[config.mk]
export PLATFORM = asap7
export DESIGN_NAME = alu_mul_sequencer
export DESIGN_NICKNAME = d
export VERILOG_FILES = /design/src/rtl/alu_mul_sequencer_pkg.sv /design/src/rtl/alu_mul_sequencer.sv
export SDC_FILE = /design/constraint.sdc
export NUM_CORES = 1
export LEC_CHECK = 0
export BUFFER_PORTS_ARGS = -buffer_cell BUFx2_ASAP7_75t_R
export CAP_MARGIN = 5
export CELL_PAD_IN_SITES_DETAIL_PLACEMENT = 0
export CELL_PAD_IN_SITES_GLOBAL_PLACEMENT = 1
export CORE_MARGIN = 1
export CORE_UTILIZATION = 43
export CORNER = WC
export CTS_CLUSTER_DIAMETER = 10
export CTS_CLUSTER_SIZE = 8
export DETAILED_ROUTE_END_ITERATION = 10
export GPL_ROUTABILITY_DRIVEN = 0
export HOLD_SLACK_MARGIN = 10.0
export PLACE_DENSITY_LB_ADDON = 0.1
export SKIP_LAST_GASP = 1
export SLEW_MARGIN = 40
export SYNTH_ARGS = -nofsm -noshare
export SYNTH_HDL_FRONTEND = slang
export SYNTH_SLANG_ARGS = --single-unit
[constraint.sdc]
# times in ps, capacitances in fF
create_clock -name clk -period 450 [get_ports clk]
set_input_delay 45 -clock clk [delete_from_list [all_inputs] [get_ports clk]]
set_output_delay 45 -clock clk [all_outputs]
set_load 0.5 [all_outputs]
[src/rtl/alu_mul_sequencer_pkg.sv]
// Shared constants for the shift-add multiply sequencer.
// ALU operation codes and the datapath width used by the sequencer.
package alu_mul_sequencer_pkg;

   localparam int RV_XLEN  = 32;
   localparam int ALU_OP_W = 4;

   localparam logic [ALU_OP_W-1:0] ALU_ADD    = 4'h0;
   localparam logic [ALU_OP_W-1:0] ALU_LSL    = 4'h5;
   localparam logic [ALU_OP_W-1:0] ALU_PASS_1 = 4'hF;

endpackage

[src/rtl/alu_mul_sequencer.sv]
// Multi-cycle RV32M MUL (low bits) built by sequencing an external alu
// through an add / shift-left loop over the multiplier bits.
module alu_mul_sequencer
   import alu_mul_sequencer_pkg::*;
#(
   parameter int XLEN = RV_XLEN,
   parameter int OP_W = ALU_OP_W
) (
   input  logic            clk,
   input  logic            rst,
   input  logic            start,
   input  logic [XLEN-1:0] in_a,
   input  logic [XLEN-1:0] in_b,
   output logic            busy,
   output logic            done,
   output logic [XLEN-1:0] result,
   output logic [XLEN-1:0] alu_in_0,
   output logic [XLEN-1:0] alu_in_1,
   output logic [OP_W-1:0] alu_operation,
   input  logic [XLEN-1:0] alu_out
);

   localparam int CW = $clog2(XLEN);

   typedef enum logic [1:0] {
      S_IDLE,
      S_ADD,
      S_SHIFT,
      S_DONE
   } state_t;

   state_t          r_state;
   logic [XLEN-1:0] r_acc;
   logic [XLEN-1:0] r_mcand;
   logic [XLEN-1:0] r_mplier;
   logic [CW-1:0]   r_count;
   logic [XLEN-1:0] r_result;
   logic            r_busy;
   logic            r_done;
   logic [XLEN-1:0] w_mplier_sh;
   logic            w_last;

   assign w_mplier_sh = r_mplier >> 1;
   // Stop early once no multiplier bits remain, or after the final bit.
   assign w_last      = (w_mplier_sh == '0) ||
                        (r_count == CW'(XLEN - 1));

   always_ff @(posedge clk) begin
      if (rst) begin
         r_state  <= S_IDLE;
         r_acc    <= '0;
         r_mcand  <= '0;
         r_mplier <= '0;
         r_count  <= '0;
         r_result <= '0;
         r_busy   <= 1'b0;
         r_done   <= 1'b0;
      end else begin
         unique case (r_state)
            S_IDLE: begin
               r_done <= 1'b0;
               if (start) begin
                  r_mcand  <= in_a;
                  r_mplier <= in_b;
                  r_acc    <= '0;
                  r_count  <= '0;
                  r_busy   <= 1'b1;
                  r_state  <= S_ADD;
               end
            end
            S_ADD: begin
               if (r_mplier[0])
                  r_acc <= alu_out;
               r_state <= S_SHIFT;
            end
            S_SHIFT: begin
               r_mcand  <= alu_out;
               r_mplier <= w_mplier_sh;
               r_count  <= r_count + 1'b1;
               if (w_last) begin
                  r_result <= r_acc;
                  r_busy   <= 1'b0;
                  r_done   <= 1'b1;
                  r_state  <= S_DONE;
               end else begin
                  r_state <= S_ADD;
               end
            end
            S_DONE: begin
               r_done  <= 1'b0;
               r_state <= S_IDLE;
            end
            default: r_state <= S_IDLE;
         endcase
      end
   end

   always_comb begin
      alu_operation = OP_W'(ALU_PASS_1);
      alu_in_0      = '0;
      alu_in_1      = '0;
      unique case (r_state)
         S_ADD: begin
            alu_operation = OP_W'(ALU_ADD);
            alu_in_0      = r_acc;
            alu_in_1      = r_mcand;
         end
         S_SHIFT: begin
            alu_operation = OP_W'(ALU_LSL);
            alu_in_0      = r_mcand;
            alu_in_1      = XLEN'(1);
         end
         default: ;
      endcase
   end

   assign busy   = r_busy;
   assign done   = r_done;
   assign result = r_result;

endmodule

==> results.cfg, run 1 <==
[yosys]
synth_compound_area_frac = 0.313
synth_comb_area_leader = compound AO/OA/AOI/OAI gates
syn-cell-area_um2 = 113
synthCells = 898
yosysSeqAreaShare = 0.354
synth.distinct_cells = 30
synth-simple-area-share = 0.216
yosys.area_share.adder = 0
ys_async_sr_fraction = 0
ys.flop_type = DFFHQNx1
synth_warnings = 1
synth_seq_cells = 137
syn_nets = 997
post_synth_xor_area_fraction = 0.00284
syn_area_per_cell_um2 = 0.126

[global_routing]
grt_max_degree = 65
grt_pass1_vias = 9509
grt_overflow = 0
grtUsagem2 = 0.266
grt_pass1_wl_mm = 4.86
use_m3 = 0.230
globalRouteTotalUtil = 0.115
m4_usage = 0.0365
busiest_layer = M2

[timing]
finClkSkew_ps = 9.43
max_slew_margin = 0.457
setup_viol = 68
final_max_slew_viol_count = 0
rsz0062_at_grt = yes
period_share = 1.10
hold_viol = 0
worst_pin_slew_ps = 174
setup_slack_ps = -44.7
max_freq_mhz = 2020
min_period_ps = 495

[final_layout]
multiInputGateArea_um2 = 61.6
fillers = 1427
fin_nets = 1394
ff_latch_area_um2 = 40.0
layout_common_cells = BUFx2, DFFHQNx1, INVx1, AND3x1, BUFx3
final_common_cell = BUFx2
drive_gt1_frac = 0.482
fin_util = 0.612
area_growth_pct = 39.6
n_antenna_cell = 0
stdcell_area_um2 = 158

[run]
cap_violations = 0

[floorplan]
die_y_um = 18.2
start_util = 0.439
fp.dieW_um = 18.2
ios = 201
dieArea_um2 = 331
core-area_um2 = 257
num_rows = 59

[placed_design]
hpwl_mm = 1.98
place_area_um2 = 128
placement.io_buffers = 200

[clock_network]
clk_pin_slew_ps = 24
cts_buffers = 17
clock_latency_ps = 125
numClockSinks = 137
htreeDepth = 4
cts_max_path_buffers = 2
root_buffer = BUFx4
cts_tree = done

[run_status]
status = finished, violations left
violations = setup timing

[critical_path]
startpoint_type = flip-flop
end_kind = output pin
worstPathMaxFanout = 11
critPathKind = flip-flop to output pin
cp.required_ps = 405
cp.arrival_ps = 450

[power_and_ir_drop]
p_leak_nw = 2220
ir_drop_mv = 2.91
p_total_uw = 813
p_per_area_nw_per_um2 = 5160

[detailed_routing]
routedWlPerCell_um = 2.28
ant_nets = 0
dr.pass1.iters = 4
via_per_inst = 7.22
vias = 10300
finalWirelength_mm = 3.26
drc = 0
initialDrtViolationCount = 202

[worst_hold_path]
min_path_type = primary input to flip-flop
[metrics by stage]
step / instances / hold WS, ps / TNS, ps / setup slack [ps]
2_1_floorplan: 898 / 67.6 / 0 / 71.2
3_3_place_gp: 1164 / 84.3 / 0 / 22.0
3_5_place_dp: 1166 / 85.4 / 0 / 16.4
4_1_cts: 1386 / 10.0 / -2739 / -45.2
5_1_grt: 1426 / 10.5 / -3184 / -57.7
6_report: 1426 / 14.2 / -2187 / -44.7
[per-layer routing]
metal  share of wire  vias to the layer above  wire [µm]
M7                 0                        -          0
M6                 0                        0          0
M4             0.097                      132        317
M1                 -                     3953          -
M3              0.49                      631       1580
M2              0.39                     5577       1260
M5             0.030                        0         99
[cells by family (layout without fill, tap and decap cells)]
kind of cell,after synthesis,after routing
simple gates,272,272
compound gates,261,263
xor+xnor,2,2
buf+inv,226,634
flops,137,137
[worst max-delay path: stages, from the launching register on]
cell      delay [ps]
DFFHQNx3         118
BUFx6f            39
INVx4             11
NAND2x2           18
BUFx12f           38
BUFx12f           33
OAI22x1           24
BUFx3             33
[cells in the mapped netlist, types with 2 or more instances]
library cell  instances  area share
OAI22x1              64       0.083
BUFx2                68       0.044
AND4x1                6      0.0054
AO21x1                6      0.0047
DFFHQNx1            137        0.35
AOI21x1              25       0.026
BUFx6f                3      0.0039
AO221x1              31       0.040
AO22x1               24       0.028
OA211x2              31       0.032
AOI211x1             32       0.050
NOR2x1               69       0.053
INVx1               137       0.053
AND3x1               66       0.051
OAI21x1              12       0.012
NAND2x1              38       0.029
AND2x2               42       0.033
AND4x2                3      0.0031
BUFx3                17       0.013
OA21x2                2      0.0018
OR3x1                25       0.019
OR3x2                20       0.018
AO32x1               33       0.034
[what timing repair did]
action,in CTS,in global routing
setup endpoints to repair,68,120
hold endpoints to repair,100,24
pin swaps,1,4
gates cloned,8,6
hold buffers,166,24
setup buffers,14,12
gates resized for setup,107,59
[power breakdown]
group,internal (mW),switching (mW)
Sequential,0.304,0.0176
Clock,0.207,0.126
Combinational,0.0829,0.0729
Total,0.594,0.217
[sequential cells by signal (all words and copies together) (netlist names)]
name      cells
r_acc        32
r_mcand      32
r_mplier     32
result       32
r_count       5
r_state       2
busy          1
done          1
[cell type report]
type,instances,area share
Clock buffer,24,0.0342
Clock inverter,8,0.00509
Inverter,138,0.0389
Multi-Input combinational cell,537,0.391
Sequential cell,137,0.254
Tap cell,118,0.0218
Timing Repair Buffer,464,0.255
[worst paths after layout]
kind / from / endpoint / slack (ps) / depth (start not counted)
max: r_state[1] / alu_in_0[7] / -45 / 7
min: in_b[0] / r_mplier[0] / 14 / 5
max reg2reg: r_state[1] / r_mcand[6] / 9 / 7
min reg2reg: r_mplier[21] / r_mplier[21] / 90 / 1
Power figures use the tool's default switching activity.
==> run 2, diff against run 1 <==
--- a/config.mk
+++ b/config.mk
@@ -10,5 +10,5 @@
 export CELL_PAD_IN_SITES_DETAIL_PLACEMENT = 0
 export CELL_PAD_IN_SITES_GLOBAL_PLACEMENT = 1
-export CORE_MARGIN = 1
+export CORE_MARGIN = 2.5
 export CORE_UTILIZATION = 43
 export CORNER = WC
==> constraint.sdc (replaced) <==
# times in ps, capacitances in fF
create_clock -name clk -period 450 [get_ports clk]
set_input_delay 67.5 -clock clk [delete_from_list [all_inputs] [get_ports clk]]
set_output_delay 67.5 -clock clk [all_outputs]
set_load 0.5 [all_outputs]
==> run 2 against run 1 <==
  * The flow still finishes with violations (setup timing)
  * Sequential share of layout area rose by 1.3 points
  * Worst setup slack improved by 3.6 ps
  * Critical path depth fell by 2
  * Fmax rose by 0.74%
  * Critical path type unchanged
  * Highest routed layer unchanged
==> results.cfg, run 2 (synthesis results as in run 1) <==
[critical_path]
rrSetupSlack_ps = 14
startpoint_type = flip-flop
critPathSlowestCell = DFFHQNx3
end_kind = output pin
reg2reg_to = result[9]
cp.required_ps = 383
reg2reg_from = r_state[1]
cp_top_family = flip-flops
cp_slowest_stage_delay_ps = 124
critPathKind = flip-flop to output pin
cp.arrival_ps = 424
critical_path_buf_inv_count = 3
worstPathMaxFanout = 7
r2r_cells = 7
crit_chain = NAND2x2, BUFx6f, BUFx12f, OAI22x1, BUFx3

[final_layout]
area_growth_pct = 32.8
drive_gt1_frac = 0.437
ff_latch_area_um2 = 40.0
fillers = 1376
n_antenna_cell = 0
stdcell_area_um2 = 150
layout_common_cells = BUFx2, DFFHQNx1, INVx1, BUFx3, AND3x1
fin_nets = 1277
stdcell_count = 1309
multiInputGateArea_um2 = 61.9
fin_util = 0.583
final_common_cell = BUFx2

[detailed_routing]
dr.pass1.iters = 4
m4_length_um = 377
initialDrtViolationCount = 202
finalWirelength_mm = 3.44
via_per_inst = 7.44
vias = 9743
ant_nets = 0
wl_m3_mm = 1.64
drc = 0
routedWlPerCell_um = 2.63
wl_m2_mm = 1.28

[power_and_ir_drop]
p_total_uw = 816
p_clk_frac = 0.432
p_per_area_nw_per_um2 = 5440
p_int_uw = 602
p_sw_frac = 0.259
ir_drop_mv = 3.59
p_seq_frac = 0.395
p_leak_nw = 2120
p_sw_uw = 211
pwr-share-comb = 0.174

[global_routing]
grt_max_degree = 48
grt_pass1_wl_mm = 5.00
grtUsagem2 = 0.185
grt_pass1_vias = 8664
busiest_layer = M2
grt_overflow = 0
m4_usage = 0.0404
globalRouteTotalUtil = 0.0869
use_m3 = 0.171

[placed_design]
placement.io_buffers = 200
hpwl_mm = 2.31
place_area_um2 = 128
dp.cells = 1168
pre_cts_ws_ps = 19.5

[floorplan]
ios = 201
fp.dieW_um = 21.2
core-area_um2 = 257
dieArea_um2 = 449
die_y_um = 21.2
start_util = 0.439
num_rows = 59

[worst_hold_path]
min_to = r_mplier[6]
hold_depth = 4
min_path_type = primary input to flip-flop
worstHoldStart = in_b[6]

[timing]
tns_ps = -2291
max_freq_mhz = 2040
min_period_ps = 491
max_slew_margin = 0.472
final_max_slew_viol_count = 0
setup_slack_ps = -41.0
setup_viol = 68
rsz0062_at_grt = yes
whs_ps = 13.5
finClkSkew_ps = 8.51
worst_pin_slew_ps = 169
hold_viol = 0
period_share = 1.09

[clock_network]
numClockSinks = 137
root_buffer = BUFx4
cts_buffers = 17
htreeDepth = 4
cts_max_path_buffers = 2
cts_tree = done
clk_pin_slew_ps = 23
clock_latency_ps = 125

[run_status]
violations = setup timing
status = finished, violations left

[run]
cap_violations = 0
run 2: changes by cell type in the layout (fill, tap and decap cells not counted), sizes merged:
cell     change
OA21         -2
INV          -2
CKINVDC      +1
BUF        -114
run 2: power groups by stage:
stage / sequential [mW] / clock [mW] / combinational [mW]
global placement: 0.329 / 0 / 0.114
CTS: 0.321 / 0.355 / 0.137
global route: 0.323 / 0.364 / 0.149
finish: 0.322 / 0.352 / 0.142
floorplan: 0.326 / 0 / 0.0842
detailed placement: 0.329 / 0 / 0.114
run 2: area by class of cell:
| cell class | count | share of cell area |
|---|---|---|
| multi-input combinational | 535 | 0.413 |
| tap | 118 | 0.0230 |
| clock inverter | 7 | 0.00593 |
| timing repair buffer | 349 | 0.211 |
| sequential | 137 | 0.267 |
| clock buffer | 25 | 0.0394 |
| inverter | 138 | 0.0408 |
run 2: how the worst max path moves through the flow:
| stage | slack [ps] | depth (start not counted) | end | startpoint |
|---|---|---|---|---|
| finish | -41 | 5 | alu_in_0[21] | r_state[1] |
| global placement | 22 | 4 | alu_in_0[5] | r_state[1] |
| floorplan | 49 | 6 | alu_in_0[22] | r_state[1] |
| global route | -58 | 6 | alu_in_0[21] | r_state[1] |
| CTS | -43 | 6 | alu_in_0[3] | r_state[1] |
| detailed placement | 20 | 4 | alu_in_0[5] | r_state[1] |
run 2: tightest hold or removal path: cells and delay by family:
| family | cells | cell delay, ps |
|---|---|---|
| compound gates | 2 | 49 |
| buf+inv | 1 | 24 |
| simple gates | 1 | 16 |
run 2: repair_timing:
| item | 4_1_cts | 5_1_grt |
|---|---|---|
| resized for setup | 108 | 57 |
| setup endpoints to repair | 68 | 71 |
| hold buffers | 82 | 5 |
| setup buffers | 10 | 3 |
| hold endpoints to repair | 90 | 5 |
| gates cloned | 5 | 4 |
| pin swaps | 1 | 3 |
run 2: per-layer routing:
layer	up-vias	share of wire
M7	-	0
M6	0	0
M5	0	0.042
M4	159	0.11
M1	3715	-
M3	590	0.48
M2	5279	0.37
==> run 3, diff against run 2 <==
Settings changed: SETUP_SLACK_MARGIN set to 20.0.
==> run 3 against run 2 <==
  * The flow still finishes with violations (setup timing)
  * Design area is 0.36% higher
  * Largest power group unchanged
  * Critical path depth is 1 higher
  * Clock power hardly changed
  * Cell count is 0.15% higher
  * Combinational power hardly changed
  * Critical path type unchanged
  * Hold slack better by 0.19 ps
==> results.cfg, run 3 (synthesis results as in run 1) <==
[detailed_routing]
dr.pass1.iters = 4
wl_m2_mm = 1.28
top_layer = M5
m4_length_um = 396
routedWlPerCell_um = 2.66
drc = 0
wl_m3_mm = 1.66
via_per_inst = 7.41
initialDrtViolationCount = 229
ant_nets = 0
vias = 9714
finalWirelength_mm = 3.49

[power_and_ir_drop]
p_clk_frac = 0.431
p_sw_frac = 0.259
p_sw_uw = 212
p_seq_frac = 0.394
pwr-share-comb = 0.175
p_int_uw = 603
p_leak_nw = 2140
p_total_uw = 817
p_per_area_nw_per_um2 = 5430
ir_drop_mv = 3.60

[floorplan]
num_rows = 59
core-area_um2 = 257
start_util = 0.439
fp.dieW_um = 21.2
ios = 201
die_y_um = 21.2
dieArea_um2 = 449

[clock_network]
root_buffer = BUFx4
cts_buffers = 17
clock_latency_ps = 124
clk_pin_slew_ps = 23
cts_max_path_buffers = 2
numClockSinks = 137
htreeDepth = 4
cts_tree = done

[timing]
final_max_slew_viol_count = 0
tns_ps = -2192
min_period_ps = 489
setup_viol = 68
worst_pin_slew_ps = 162
whs_ps = 13.7
rsz0062_at_grt = yes
finClkSkew_ps = 8.29
max_slew_margin = 0.494
hold_viol = 0
setup_slack_ps = -39.2
max_freq_mhz = 2040
period_share = 1.09

[critical_path]
critPathKind = flip-flop to output pin
cp-startpoint = r_state[1]
cp_slowest_stage_delay_ps = 124
crit_chain = INVx3, NAND2x2, BUFx6f, BUFx10, OAI22x1, BUFx3
cp_top_family = buffers and inverters
end_kind = output pin
rrSetupSlack_ps = 22
worstPathMaxFanout = 6
r2r_cells = 7
reg2reg_to = result[10]
critPathSlowestCell = DFFHQNx3
startpoint_type = flip-flop
critical_path_buf_inv_count = 4
critPathCapture = alu_in_0[21]
cp.arrival_ps = 422
cp_num_cells = 6
reg2reg_from = r_state[1]
cp.required_ps = 383

[final_layout]
n_antenna_cell = 0
fin_nets = 1279
area_growth_pct = 33.3
fin_util = 0.585
drive_gt1_frac = 0.439
stdcell_count = 1311
final_common_cell = BUFx2
layout_common_cells = BUFx2, DFFHQNx1, INVx1, BUFx3, AND3x1

[placed_design]
dp.cells = 1168
hpwl_mm = 2.31
placement.io_buffers = 200

[global_routing]
globalRouteTotalUtil = 0.0869
grt_max_degree = 48
grt_pass1_wl_mm = 5.00
grt_pass1_vias = 8664
grt_overflow = 0

[run]
cap_violations = 0

[run_status]
status = finished, violations left
violations = setup timing

[worst_hold_path]
min_path_type = primary input to flip-flop
## run 3: worst min path at each step
stage                     cells after the start      endpoint  slack, ps         start
final                                         4   r_mplier[6]         14       in_b[6]
after global routing                          4   r_mplier[6]         10       in_b[6]
after CTS                                     4   r_mplier[1]         10       in_b[1]
after detailed placement                      1  r_mplier[16]         89  r_mplier[16]
after global placement                        1   r_mplier[3]         90   r_mplier[3]
after floorplan                               1  r_mplier[15]         86  r_mplier[15]
## run 3: what timing repair did
item                                    4_1_cts  5_1_grt
endpoints found under the setup margin       68      168
setup buffers                                10        3
pin swaps                                     1        3
gates resized for setup                     108       72
cloned                                        5        6
hold endpoints to repair                     90        5
hold buffers                                 82        5
## run 3: routing by layer
layer / GRT usage / vias up
M6: 0 / 0
M3: 0.171 / 613
M7: 0 / -
M5: 0.0277 / 0
M4: 0.0404 / 163
M1: - / 3721
M2: 0.185 / 5217
## run 3: stage by stage
stage | instance area [µm²] | setup slack (ps)
2_1_floorplan | 113 | 48.7
3_3_place_gp | 128 | 21.6
3_5_place_dp | 128 | 19.5
4_1_cts | 147 | -42.8
5_1_grt | 150 | -57.5
6_report | 150 | -39.2
## run 3: worst register-to-register path: stages, from the launching register on
cell      delay, ps
DFFHQNx3        124
INVx3            25
BUFx2            42
BUFx2            40
AND3x2           58
BUFx6f           48
AO32x1           45
OR3x2            26
## run 3: area by class of cell
type,count,area [µm²]
Sequential cell,137,40.0
Multi-Input combinational cell,536,62.1
Inverter,138,6.11
Fill cell,1379,107
Clock inverter,7,0.889
Timing Repair Buffer,350,32.0
Clock buffer,25,5.90
Tap cell,118,3.44
## run 3: power by group through the flow
stage	registers, mW	logic, mW	clock network [mW]
6_report	0.322	0.143	0.352
5_1_grt	0.323	0.150	0.364
4_1_cts	0.321	0.137	0.355
3_5_place_dp	0.329	0.114	0
3_3_place_gp	0.329	0.114	0
2_1_floorplan	0.326	0.0842	0
